--- src/rtl/mux_stream_demux_pkg.sv ---
// Shared types and helpers for the mux stream demultiplexer.
// The optional idle timeout is enabled by defining MUX_STREAM_DEMUX_TIMEOUT_EN.
package mux_stream_demux_pkg;

  // Default select width; the reconstructed word is 2**SEL_W bits wide.
  localparam int SEL_W_DEF = 2;

  typedef enum logic {
    COLLECT = 1'b0,
    HOLD    = 1'b1
  } state_t;

  // Word width derived from the select width.
  function automatic int word_width(input int sel_w);
    return 1 << sel_w;
  endfunction

endpackage

--- src/rtl/mux_stream_demux_if.sv ---
// Sample-in / word-out bundle of the mux stream demultiplexer.
// slave is the demux side, master is the producer/consumer side.
interface mux_stream_demux_if
  import mux_stream_demux_pkg::*;
#(
  parameter int SEL_W = SEL_W_DEF,
  parameter int CNT_W = 8
) ();

  localparam int N = word_width(SEL_W);

  logic             in_valid;
  logic             in_ready;
  logic [SEL_W-1:0] in_sel;
  logic             in_bit;
  logic             out_valid;
  logic             out_ready;
  logic [N-1:0]     out_data;
  logic             dup_err;
  logic [CNT_W-1:0] frame_cnt;
  logic             timeout;

  modport slave (
    input  in_valid, in_sel, in_bit, out_ready,
    output in_ready, out_valid, out_data, dup_err, frame_cnt, timeout
  );

  modport master (
    output in_valid, in_sel, in_bit, out_ready,
    input  in_ready, out_valid, out_data, dup_err, frame_cnt, timeout
  );

endinterface

--- src/rtl/mux_stream_idle_timer.sv ---
// Load-clear idle counter: counts cycles while run is high and pulses
// expire combinationally on the TERM-th consecutive run cycle.
// Only instantiated when MUX_STREAM_DEMUX_TIMEOUT_EN is defined.
module mux_stream_idle_timer #(
  parameter int TERM = 16
) (
  input  logic clk,
  input  logic rst_n,
  input  logic run,
  input  logic clr,
  output logic expire
);

  localparam int W = $clog2(TERM + 1);

  logic [W-1:0] cnt_reg;

  // Terminal pulse on the cycle the count would reach TERM.
  assign expire = run && !clr && (cnt_reg == W'(TERM - 1));

  // Counter: clear wins, self-clears on expiry, otherwise counts run cycles.
  always_ff @(posedge clk or negedge rst_n) begin
    if (!rst_n) begin
      cnt_reg <= '0;
    end else if (clr || expire) begin
      cnt_reg <= '0;
    end else if (run) begin
      cnt_reg <= cnt_reg + 1'b1;
    end
  end

endmodule

--- src/rtl/mux_stream_demux.sv ---
// Rebuilds an N-bit word from (select, bit) samples of a mux sweep.
// Each sample lands in bit position sel; once every position has been written
// the word is handed off on a valid/ready port and the block waits for it.
// Optional feature: define MUX_STREAM_DEMUX_TIMEOUT_EN to discard partial
// frames after TIMEOUT_CYC idle cycles (timeout output pulses); otherwise
// timeout is tied low and partial frames wait indefinitely.
module mux_stream_demux
  import mux_stream_demux_pkg::*;
#(
  parameter int SEL_W       = SEL_W_DEF,
  parameter int CNT_W       = 8,
  parameter int TIMEOUT_CYC = 16
) (
  input logic              clk,
  input logic              rst_n,
  mux_stream_demux_if.slave bus
);

  localparam int N = word_width(SEL_W);

  if (TIMEOUT_CYC < 1) begin : g_bad_timeout
    $error("TIMEOUT_CYC must be at least 1");
  end

  state_t           state_reg;
  state_t           state_next;
  logic [N-1:0]     data_reg;
  logic [N-1:0]     mask_reg;
  logic [N-1:0]     sel_onehot;
  logic [N-1:0]     data_merge;
  logic [N-1:0]     mask_merge;
  logic             accept;
  logic             dup;
  logic             last;
  logic             handshake;
  logic             expire;
  logic             in_ready_w;
  logic             out_valid_reg;
  logic [N-1:0]     out_data_reg;
  logic             dup_err_reg;
  logic [CNT_W-1:0] frame_cnt_reg;
  logic             timeout_reg;

  // Sample decode: target bit, merged capture values, frame events.
  always_comb begin
    sel_onehot = {{(N-1){1'b0}}, 1'b1} << bus.in_sel;
    accept     = bus.in_valid && in_ready_w;
    dup        = accept && |(mask_reg & sel_onehot);
    mask_merge = mask_reg | sel_onehot;
    data_merge = bus.in_bit ? (data_reg | sel_onehot) : (data_reg & ~sel_onehot);
    last       = accept && (&mask_merge);
    handshake  = out_valid_reg && bus.out_ready;
  end

`ifdef MUX_STREAM_DEMUX_TIMEOUT_EN
  logic idle;

  // A partial frame is idle when nothing is accepted while collecting.
  always_comb begin
    idle = (state_reg == COLLECT) && (|mask_reg) && !accept;
  end

  mux_stream_idle_timer #(
    .TERM (TIMEOUT_CYC)
  ) u_idle_timer (
    .clk    (clk),
    .rst_n  (rst_n),
    .run    (idle),
    .clr    (!idle),
    .expire (expire)
  );
`else
  assign expire = 1'b0;
`endif

  // FSM state register.
  always_ff @(posedge clk or negedge rst_n) begin
    if (!rst_n) begin
      state_reg <= COLLECT;
    end else begin
      state_reg <= state_next;
    end
  end

  // FSM next state: complete frame moves to HOLD, handoff returns to COLLECT.
  always_comb begin
    state_next = state_reg;
    case (state_reg)
      COLLECT: if (last)      state_next = HOLD;
      HOLD:    if (handshake) state_next = COLLECT;
      default:                state_next = COLLECT;
    endcase
  end

  // FSM outputs: samples are only taken while collecting.
  always_comb begin
    in_ready_w = (state_reg == COLLECT);
  end

  // Capture register: merge each accepted sample, clear on completion or expiry.
  always_ff @(posedge clk or negedge rst_n) begin
    if (!rst_n) begin
      data_reg <= '0;
      mask_reg <= '0;
    end else if (last || expire) begin
      data_reg <= '0;
      mask_reg <= '0;
    end else if (accept) begin
      data_reg <= data_merge;
      mask_reg <= mask_merge;
    end
  end

  // Output word, handoff counter and event pulses.
  always_ff @(posedge clk or negedge rst_n) begin
    if (!rst_n) begin
      out_valid_reg <= 1'b0;
      out_data_reg  <= '0;
      dup_err_reg   <= 1'b0;
      frame_cnt_reg <= '0;
      timeout_reg   <= 1'b0;
    end else begin
      dup_err_reg <= dup;
      timeout_reg <= expire;
      if (last) begin
        out_valid_reg <= 1'b1;
        out_data_reg  <= data_merge;
      end else if (handshake) begin
        out_valid_reg <= 1'b0;
        frame_cnt_reg <= frame_cnt_reg + 1'b1;
      end
    end
  end

  assign bus.in_ready  = in_ready_w;
  assign bus.out_valid = out_valid_reg;
  assign bus.out_data  = out_data_reg;
  assign bus.dup_err   = dup_err_reg;
  assign bus.frame_cnt = frame_cnt_reg;
  assign bus.timeout   = timeout_reg;

endmodule

--- src/flat_wrapper.sv ---
// flat-port wrapper written by rule: the top's interface ports become plain ports
module mux_stream_demux_flat import mux_stream_demux_pkg::*;
#(
  parameter int SEL_W       = SEL_W_DEF,
  parameter int CNT_W       = 8,
  parameter int TIMEOUT_CYC = 16
)
  (clk, rst_n, bus_in_valid, bus_in_sel, bus_in_bit, bus_out_ready, bus_in_ready, bus_out_valid, bus_out_data, bus_dup_err, bus_frame_cnt, bus_timeout);
  mux_stream_demux_if #(.SEL_W(SEL_W), .CNT_W(CNT_W)) bus_i ();
  input logic clk;
  input logic rst_n;
  input wire logic [$bits(bus_i.in_valid)-1:0] bus_in_valid;
  input wire logic [$bits(bus_i.in_sel)-1:0] bus_in_sel;
  input wire logic [$bits(bus_i.in_bit)-1:0] bus_in_bit;
  input wire logic [$bits(bus_i.out_ready)-1:0] bus_out_ready;
  output wire logic [$bits(bus_i.in_ready)-1:0] bus_in_ready;
  output wire logic [$bits(bus_i.out_valid)-1:0] bus_out_valid;
  output wire logic [$bits(bus_i.out_data)-1:0] bus_out_data;
  output wire logic [$bits(bus_i.dup_err)-1:0] bus_dup_err;
  output wire logic [$bits(bus_i.frame_cnt)-1:0] bus_frame_cnt;
  output wire logic [$bits(bus_i.timeout)-1:0] bus_timeout;
  assign bus_i.in_valid = bus_in_valid;
  assign bus_i.in_sel = bus_in_sel;
  assign bus_i.in_bit = bus_in_bit;
  assign bus_i.out_ready = bus_out_ready;
  assign bus_in_ready = bus_i.in_ready;
  assign bus_out_valid = bus_i.out_valid;
  assign bus_out_data = bus_i.out_data;
  assign bus_dup_err = bus_i.dup_err;
  assign bus_frame_cnt = bus_i.frame_cnt;
  assign bus_timeout = bus_i.timeout;
  mux_stream_demux #(.SEL_W(SEL_W), .CNT_W(CNT_W), .TIMEOUT_CYC(TIMEOUT_CYC)) u_core (.clk(clk), .rst_n(rst_n), .bus(bus_i));
endmodule
--- config.mk ---
export PLATFORM = asap7
export DESIGN_NAME = mux_stream_demux_flat
export DESIGN_NICKNAME = d
export VERILOG_FILES = /design/src/rtl/mux_stream_demux_pkg.sv /design/src/rtl/mux_stream_demux_if.sv /design/src/rtl/mux_stream_idle_timer.sv /design/src/rtl/mux_stream_demux.sv /design/src/flat_wrapper.sv
export SDC_FILE = /design/constraint.sdc
export NUM_CORES = 1
export LEC_CHECK = 0
export BUFFER_PORTS_ARGS = -buffer_cell BUFx2_ASAP7_75t_R
export CAP_MARGIN = 10
export CORE_MARGIN = 2
export CORE_UTILIZATION = 50
export CORNER = TC
export DETAILED_ROUTE_END_ITERATION = 10
export PLACE_DENSITY = 0.69
export SETUP_SLACK_MARGIN = 10.0
export SLEW_MARGIN = 20
export SYNTH_ARGS = -nofsm -noshare
export SYNTH_HDL_FRONTEND = slang
export SYNTH_HIERARCHICAL = 1
export SYNTH_MINIMUM_KEEP_SIZE = 0
export SYNTH_SLANG_ARGS = --single-unit
--- constraint.sdc ---
# times in ps, capacitances in fF
create_clock -name clk -period 680 [get_ports clk]
set_clock_uncertainty 10 [all_clocks]
set_input_delay 102 -clock clk [delete_from_list [all_inputs] [get_ports clk]]
set_output_delay 102 -clock clk [all_outputs]
set_load 5 [all_outputs]
* Yosys cells after proc, flatten, opt, wreduce, memory -nomap -nowiden
Cells that the tools add are included.
** Storage, ports and cells
- Bits of input ports :: 7
- Word-level logic and storage cells :: 35
- Flip-flop bits (word level) :: 23
- Output and inout bits :: 16
** Operators by class
- Add/sub/neg operators :: 1
- Reductions and logical operators :: 9
- Bitwise operators :: 7
- Shifts and indexed selects :: 1
- Mux-type cells :: 10
** Operators with widths (number)
- $mux W4 :: 5
- $add A8 B1 Y8 const B :: 1
- $and A4 B4 Y4 :: 2
- $or A4 B4 Y4 :: 2
- $logic_and A1 B1 Y1 :: 4
- $mux W1 :: 4
- $not A4 Y4 :: 1
- $reduce_and A4 Y1 :: 1
- $reduce_bool A2 Y1 :: 2
- $reduce_or A4 Y1 :: 1
- $shl A1 B2 Y4 const A :: 1
- $not A1 Y1 :: 2
- $pmux W1 S2 :: 1
- $reduce_and A2 Y1 :: 1

* Logic depth before layout (Yosys ltp)
Gate-level depths: netlist of the first run.
- Depth after elaboration :: 6
- Depth in mapped cells :: 7
- Mapped depth without buffers :: 6

* Worst setup path after synthesis of the first run
OpenSTA, ideal clock, no wires.
- Kind :: input-to-reg
- Start point :: input port bus_in_sel[1]
- End point :: register u_core.out_data_reg[1], in the netlist u_core/bus.out_data[1]
- Buffers on the path :: 2
- Data required time :: 646.5 ps
- Stages :: 7
- Library setup time :: 23.5 ps
- Slack :: 382.7 ps
- Data arrival time :: 263.7 ps
- Cells stage by stage :: BUFx6f -> NAND2x2 -> AO221x2 -> NOR2x2 -> BUFx12f -> OA211x2 -> AOI21x1
** On the way
- Cells in the longest elaborated chain, start to end :: 4
- Elaborated cells on any way between the ends :: 8
- Those cells by class :: shift: 1; mux: 1; bitwise: 4; reduce/logical: 2
** Ends and longest elaborated chain
- from (decl) :: line flat_wrapper.sv:13 : input wire logic [$bits(bus_i.in_sel)-1:0] bus_in_sel;
- $shl A1 B2 Y4 * :: line mux_stream_demux.sv:46 : sel_onehot = {{(N-1){1'b0}}, 1'b1} << bus.in_sel;
- $or A4 B4 Y4 / $not A4 Y4 (equally long branches) :: line mux_stream_demux.sv:49, mux_stream_demux.sv:50
- $reduce_and A4 Y1 / $and A4 B4 Y4 (equally long branches) :: line mux_stream_demux.sv:51, mux_stream_demux.sv:50
- $logic_and A1 B1 Y1 / $mux W4 (equally long branches) :: line mux_stream_demux.sv:51, mux_stream_demux.sv:50
- to (signal assigned) :: line mux_stream_demux.sv:127 : out_data_reg <= data_merge;
- to (decl) :: line mux_stream_demux.sv:39 : logic [N-1:0] out_data_reg;
Every way passes the cells marked *; elsewhere a longest branch is shown, timed or not.
A chain may end at the register's enable or synchronous reset.

* Final worst setup path of the first run
- Start point :: input port bus_in_sel[1]
- End point :: register u_core.frame_cnt_reg[3], in the netlist u_core/bus.frame_cnt[3]
** On the way
- Cells in the longest elaborated chain, start to end :: 6
** Ends and longest elaborated chain
- $shl A1 B2 Y4 :: line mux_stream_demux.sv:46
- $or A4 B4 Y4 :: line mux_stream_demux.sv:49 : mask_merge = mask_reg | sel_onehot;
- $reduce_and A4 Y1 :: line mux_stream_demux.sv:51 : last = accept && (&mask_merge);
- $logic_and A1 B1 Y1 :: line mux_stream_demux.sv:51
- $not A1 Y1 (no line)
- $reduce_and A2 Y1 (no line)
- to (signal assigned) :: line mux_stream_demux.sv:130 : frame_cnt_reg <= frame_cnt_reg + 1'b1;
- to (decl) :: line mux_stream_demux.sv:41 : logic [CNT_W-1:0] frame_cnt_reg;
Every way passes these cells.

==> results of run 1 <==
where the power goes:
group	total, mW	switching [mW]	leakage [nW]	internal, mW
Clock	0.0176	0.0115	0.273	0.00602
Sequential	0.0737	0.0143	3.90	0.0593
Combinational	0.0716	0.0403	8.80	0.0313
Total	0.163	0.0662	13.0	0.0966
final timing paths:
kind	slack, ps	end	cells after the start	start
worst max-delay path	366	u_core/bus.frame_cnt[3]$_DFFE_PN0P_	7	bus_in_sel[1]
worst min-delay path	45	u_core/bus.out_data[3]$_DFFE_PN0P_	1	u_core/bus.out_data[3]$_DFFE_PN0P_
worst max register to register	402	u_core/bus.frame_cnt[3]$_DFFE_PN0P_	5	u_core/state_reg$_DFF_PN0_
worst min register to register	45	u_core/bus.out_data[3]$_DFFE_PN0P_	1	u_core/bus.out_data[3]$_DFFE_PN0P_
max in group asynchronous	584	u_core/data_reg[0]$_DFFE_PN0P_	1	rst_n
min in group asynchronous	52	u_core/bus.frame_cnt[2]$_DFFE_PN0P_	1	rst_n
cell families after synthesis:
kind of cell,share of synthesized area [%]
compound gates,17.36
flops,49.92
simple gates,16.78
buf+inv,8.681
xor+xnor,6.761
other cells,0.5008
layout by cell type, fill, tap and decap left out, drive strengths merged:
| master | instances |
|---|---|
| OR3 | 9 |
| AND3 | 2 |
| OA21 | 3 |
| AND2 | 1 |
| DFFASRHQN | 23 |
| INV | 20 |
| OAI21 | 3 |
| TIELO | 1 |
| NOR2 | 1 |
| OR4 | 3 |
| XNOR2 | 7 |
| OA211 | 9 |
| BUF | 25 |
| NAND2 | 10 |
| AO21 | 4 |
| OR5 | 2 |
| AOI21 | 7 |
| OR2 | 3 |
| TIEHI | 23 |
| AO221 | 1 |
cell type report:
cell class / count / share of cell area [%]
clock buffers: 4 / 1.400
tie cells: 24 / 5.038
multi-input cells: 65 / 34.29
well taps: 42 / 5.878
inverters: 20 / 4.199
flip-flops and latches: 23 / 41.85
repair buffers: 21 / 7.348
per-layer routing:
layer  global-route usage, %  share of wire [%]
M2                     8.906                 44
M3                     6.895                 46
M4                     1.434                5.9
M5                     1.167                2.8
M6                         0                  0
M7                         0                  0
through the flow:
stage / power, mW / instance area, um^2 / hold slack (ps)
3_3_place_gp: 0.1468 / 20.54 / 46.61
3_5_place_dp: 0.1476 / 20.54 / 48.10
2_1_floorplan: 0.1332 / 18.43 / 44.92
6_report: 0.1629 / 20.83 / 44.90
4_1_cts: 0.1644 / 20.83 / 45.59
5_1_grt: 0.1695 / 20.83 / 45.04
==> impl_metrics.csv, run 1 <==
group,metric,value,unit
clock_tree,cts-resized-gates,0,
sta,fin_crit_sh,46.15,%
drt,wl_per_cell,1.437,um
job,cap_viol_max_count,0,
sta,period_minus_slack,313.8,ps
floorplan,rows,21,
clock_tree,cts_sinks,23,
global_route,grt_max_degree,24,
critical_path,cp_slowest_stage_delay,59,ps
finish,largest_reg_flops,8,
yosys,avgSynthCellArea,0.1519,um^2
sta,hold_viol,0,
critical_path,cp_max_fo,17,
yosys,synth-warning-count,33,
finish,antenna_cells,0,
yosys,synth_area,17.47,um^2
place,globalplace.congestion,0.4946,
clock_tree,cts_tree,"done",
drt,route.vias.total,1106,
global_route,grt_usage,3.754,%
sta,max_freq,3186,MHz
floorplan,die_w,9.910,um
drt,drtAntennaViolNets,0,
pwr,ir_worst_vdd,4.139,mV
finish,area_delta_synth_final,19.28,%
sta,rsz0062_at_grt,"no",
place,placed_cells,195,
critical_path,cp_top_family,"simple AND/OR/NAND/NOR gates",
clock_tree,postCtsSetupRepairBufs,0,
drt,m4_length,17,um
critical_path,cp-end-kind,"flop",
yosys,synth_cell_types,25,
pwr,p_leak,12.98,nW
drt,drt_pass1_iterations,2,
finish,fin_cells,199,
critical_path,cp-start-kind,"primary input",
clock_tree,cts_buffers,3,
drt,m2Wirelength,127,um
drt,dr_wl_m3,132,um
global_route,grt_pass1_wl,490,um
floorplan,fp.dieH,9.910,um
drt,viasPerCell,5.558,
drt,drc,0,
critical_path,critPathSlowestCell,"OR5x1",
floorplan,core,33.07,um^2
clock_tree,clock_latency,48,ps
clock_tree,h-tree-depth,1,
finish,nets,165,
finish,utilization,63.01,%
critical_path,worstPathRequired,700,ps
drt,totalWireLength,286,um
place,dp_hpwl,221.1,um
finish,drive_above_1_share,29.94,%
yosys,synth_most_common_cell,"DFFASRHQNx1",
finish,area.sequential,8.719,um^2
floorplan,die_area,98.21,um^2
sta,tightestPinTransition,98.79,ps
drt,dr.first_iter.drc_count,44,
yosys,synthDominantCellAreaShare,49.92,%
yosys,ys_seq_area_share,49.92,%
finish,fillers,202,
sta,relSlewSlack,69.13,%
global_route,grt-ovfl-total,0,
floorplan,ios,23,
yosys,synth_commonest_cells,"23 x DFFASRHQNx1, 20 x INVx1, 9 x NAND2x1, 9 x OA211x2, 9 x OR3x1",
yosys,synthTopCellsByArea,"DFFASRHQNx1 50%, OA211x2 6.0%, INVx1 5.0%, AOI21x1 4.7%, NAND2x1 4.5%",
floorplan,start_util,52.82,%
yosys,syn_inst,115,
yosys,synthArstFlopShare,100.0,%
critical_path,path_cells,"BUFx2 > INVx1 > NAND2x1 > AO221x2 > NOR2x2 > OR5x1 > XNOR2x1",
critical_path,path_class,"in2reg",
critical_path,path_buf_inv,2,
sta,finalSetupTns,0,ps
min_path,hold_class,"reg2reg",
clock_tree,cts_hold_buffers,0,
sta,slew_viol_final,0,
yosys,synthFlopType,"DFFASRHQNx1",
sta,timing.final.ws_setup,366.2,ps
critical_path,cp.arrival,333,ps
global_route,grt_pass1_vias,1016,
clock_tree,cts_root_buf,"BUFx2",
place,io_buffer_count,21,
clock_tree,clockBufferDepth,2,
clock_tree,clk_pin_slew,37,ps
sta,setup_viol,0,
pwr,p_per_area,7817,nW/um^2
yosys,ys_seq_elements,23,
yosys,synth_largest_area_cell,"DFFASRHQNx1",
place,post-place-ws,312.6,ps
finish,multi_input_area,7.144,um^2
outcome,status,"finished, final reports clean",
Power figures use the tool's default switching activity.
==> run 2, diff against run 1 <==
clock period = 290 ps   (was 680 ps; I/O delays follow)
==> run 2 against run 1 <==
  * Global-route usage is 0.094 points higher
  * Power grew 140%
  * Clock-buffer cell count unchanged
  * Critical path depth is 2 lower
  * Utilization increased by 1.8 points
  * Flip-flop and latch count unchanged
  * Sequential power grew 130%
  * Design area increased by 2.8%
  * Register-to-register slack got worse by 380 ps
  * First-iteration DRC count decreased by 73%
==> impl_metrics.csv, run 2 (synthesis results as in run 1) <==
group,metric,value,unit
drt,m4_length,19,um
clock_tree,clk_pin_slew,38,ps
critical_path,cp-start-kind,"flop",
finish,antenna_cells,0,
clock_tree,postCtsSetupRepairBufs,0,
global_route,grt_pass1_wl,503,um
place,globalplace.congestion,0.4857,
clock_tree,cts_root_buf,"BUFx2",
global_route,grt_usage,3.848,%
clock_tree,cts-resized-gates,0,
sta,finalSetupTns,0,ps
sta,max_freq,3755,MHz
sta,timing.final.ws_setup,23.69,ps
drt,dr_wl_m3,153,um
sta,period_minus_slack,266.3,ps
sta,rsz0062_at_grt,"no",
drt,wl_per_cell,1.500,um
drt,drtAntennaViolNets,0,
critical_path,path_buf_inv,0,
floorplan,fp.dieH,9.910,um
drt,drt_pass1_iterations,3,
job,cap_viol_max_count,0,
floorplan,rows,21,
finish,drive_above_1_share,32.93,%
critical_path,path_cells,"NAND2x1 > AO221x2 > NOR2x2 > OR5x1 > XNOR2x1",
min_path,hold_class,"in2reg",
clock_tree,cts_sinks,23,
drt,dr.first_iter.drc_count,12,
floorplan,die_area,98.21,um^2
global_route,grt-ovfl-total,0,
clock_tree,clockBufferDepth,2,
clock_tree,cts_buffers,3,
drt,route.vias.total,1170,
critical_path,worstPathRequired,314,ps
finish,largest_reg_flops,8,
sta,relSlewSlack,69.11,%
floorplan,core,33.07,um^2
sta,slew_viol_final,0,
drt,totalWireLength,309,um
finish,area_delta_synth_final,22.62,%
finish,utilization,64.77,%
floorplan,die_w,9.910,um
finish,layout.cells.most_common,"BUFx2",
critical_path,cp.arrival,290,ps
drt,viasPerCell,5.680,
clock_tree,h-tree-depth,1,
critical_path,critPathSlowestCell,"DFFASRHQNx1",
min_path,worstHoldPathCells,3,
place,io_buffer_count,21,
drt,drc,0,
pwr,p_per_area,18140,nW/um^2
critical_path,reg2regPathDepth,5,
outcome,status,"finished, final reports clean",
clock_tree,cts_tree,"done",
critical_path,cp_max_fo,13,
critical_path,path_class,"reg2reg",
finish,final_cell_mix,"27 x BUFx2, 23 x DFFASRHQNx1, 23 x TIEHIx1",
critical_path,crit_cells,5,
clock_tree,clock_latency,47,ps
global_route,grt_max_degree,24,
floorplan,ios,23,
drt,m2Wirelength,122,um
place,post-place-ws,8.208,ps
critical_path,cp_top_family,"simple AND/OR/NAND/NOR gates",
pwr,ir_worst_vdd,9.675,mV
place,dp_hpwl,242.6,um
floorplan,start_util,52.82,%
sta,fin_crit_sh,91.83,%
sta,tightestPinTransition,98.84,ps
sta,setup_viol,0,
global_route,grt_pass1_vias,1089,
finish,nets,172,
critical_path,cp_slowest_stage_delay,77,ps
critical_path,cp-end-kind,"flop",
sta,hold_viol,0,
pwr,p_leak,13.71,nW
run 2: through the flow:
stage | hold WS (ps) | std cells | instance area (um^2) | power (mW)
finish | 5.205 | 206 | 21.42 | 0.3886
global route | 3.923 | 206 | 21.42 | 0.4030
CTS | 4.584 | 206 | 21.42 | 0.3914
detailed placement | 47.64 | 200 | 20.98 | 0.3515
global placement | 46.61 | 200 | 20.98 | 0.3490
floorplan | 12.34 | 137 | 18.43 | 0.3121
run 2: path summary, 6_finish.rpt:
| kind | startpoint | to | slack (ps) |
|---|---|---|---|
| setup / recovery | u_core/state_reg$_DFF_PN0_ | u_core/bus.frame_cnt[3]$_DFFE_PN0P_ | 24 |
| hold / removal | bus_out_ready | u_core/bus.out_valid$_DFFE_PN0P_ | 5 |
| setup reg to reg | u_core/state_reg$_DFF_PN0_ | u_core/bus.frame_cnt[3]$_DFFE_PN0P_ | 24 |
| hold reg to reg | u_core/bus.out_valid$_DFFE_PN0P_ | u_core/bus.out_valid$_DFFE_PN0P_ | 45 |
| max in group asynchronous | rst_n | u_core/mask_reg[0]$_DFFE_PN0P_ | 235 |
| min in group asynchronous | rst_n | u_core/bus.frame_cnt[5]$_DFFE_PN0P_ | 7 |
run 2: layer usage:
layer / vias to the layer above / global-route usage [%] / share of wire, %
M3: 61 / 7.520 / 50
M6: 0 / 0 / 0
M4: 15 / 1.230 / 6.1
M5: 0 / 1.417 / 4.2
M7: - / 0 / 0
M1: 447 / - / -
M2: 647 / 8.634 / 39
run 2: repair_timing:
item | in CTS | in global routing
endpoints found under the setup margin | 0 | 0
hold buffers | 2 | 0
endpoints found under the hold margin | 24 | 0
run 2: final cells by class:
cell class | count | area (um^2)
tap | 42 | 1.225
timing repair buffer | 28 | 2.114
fill | 178 | 11.65
tie | 24 | 1.050
clock buffer | 4 | 0.2916
multi-input combinational | 65 | 7.144
inverter | 20 | 0.8748
sequential | 23 | 8.719
run 2: worst min-delay path, delay by kind of cell:
| kind | cells | cell delay, ps |
|---|---|---|
| buffers and inverters | 2 | 31 |
| AO/OA/AOI/OAI | 1 | 9 |
run 2: power breakdown:
part	leakage [nW]	internal, mW	switching, mW
clock network	0.273	0.0141	0.0273
registers	3.90	0.139	0.0309
logic	9.53	0.0776	0.0997
total	13.7	0.231	0.158
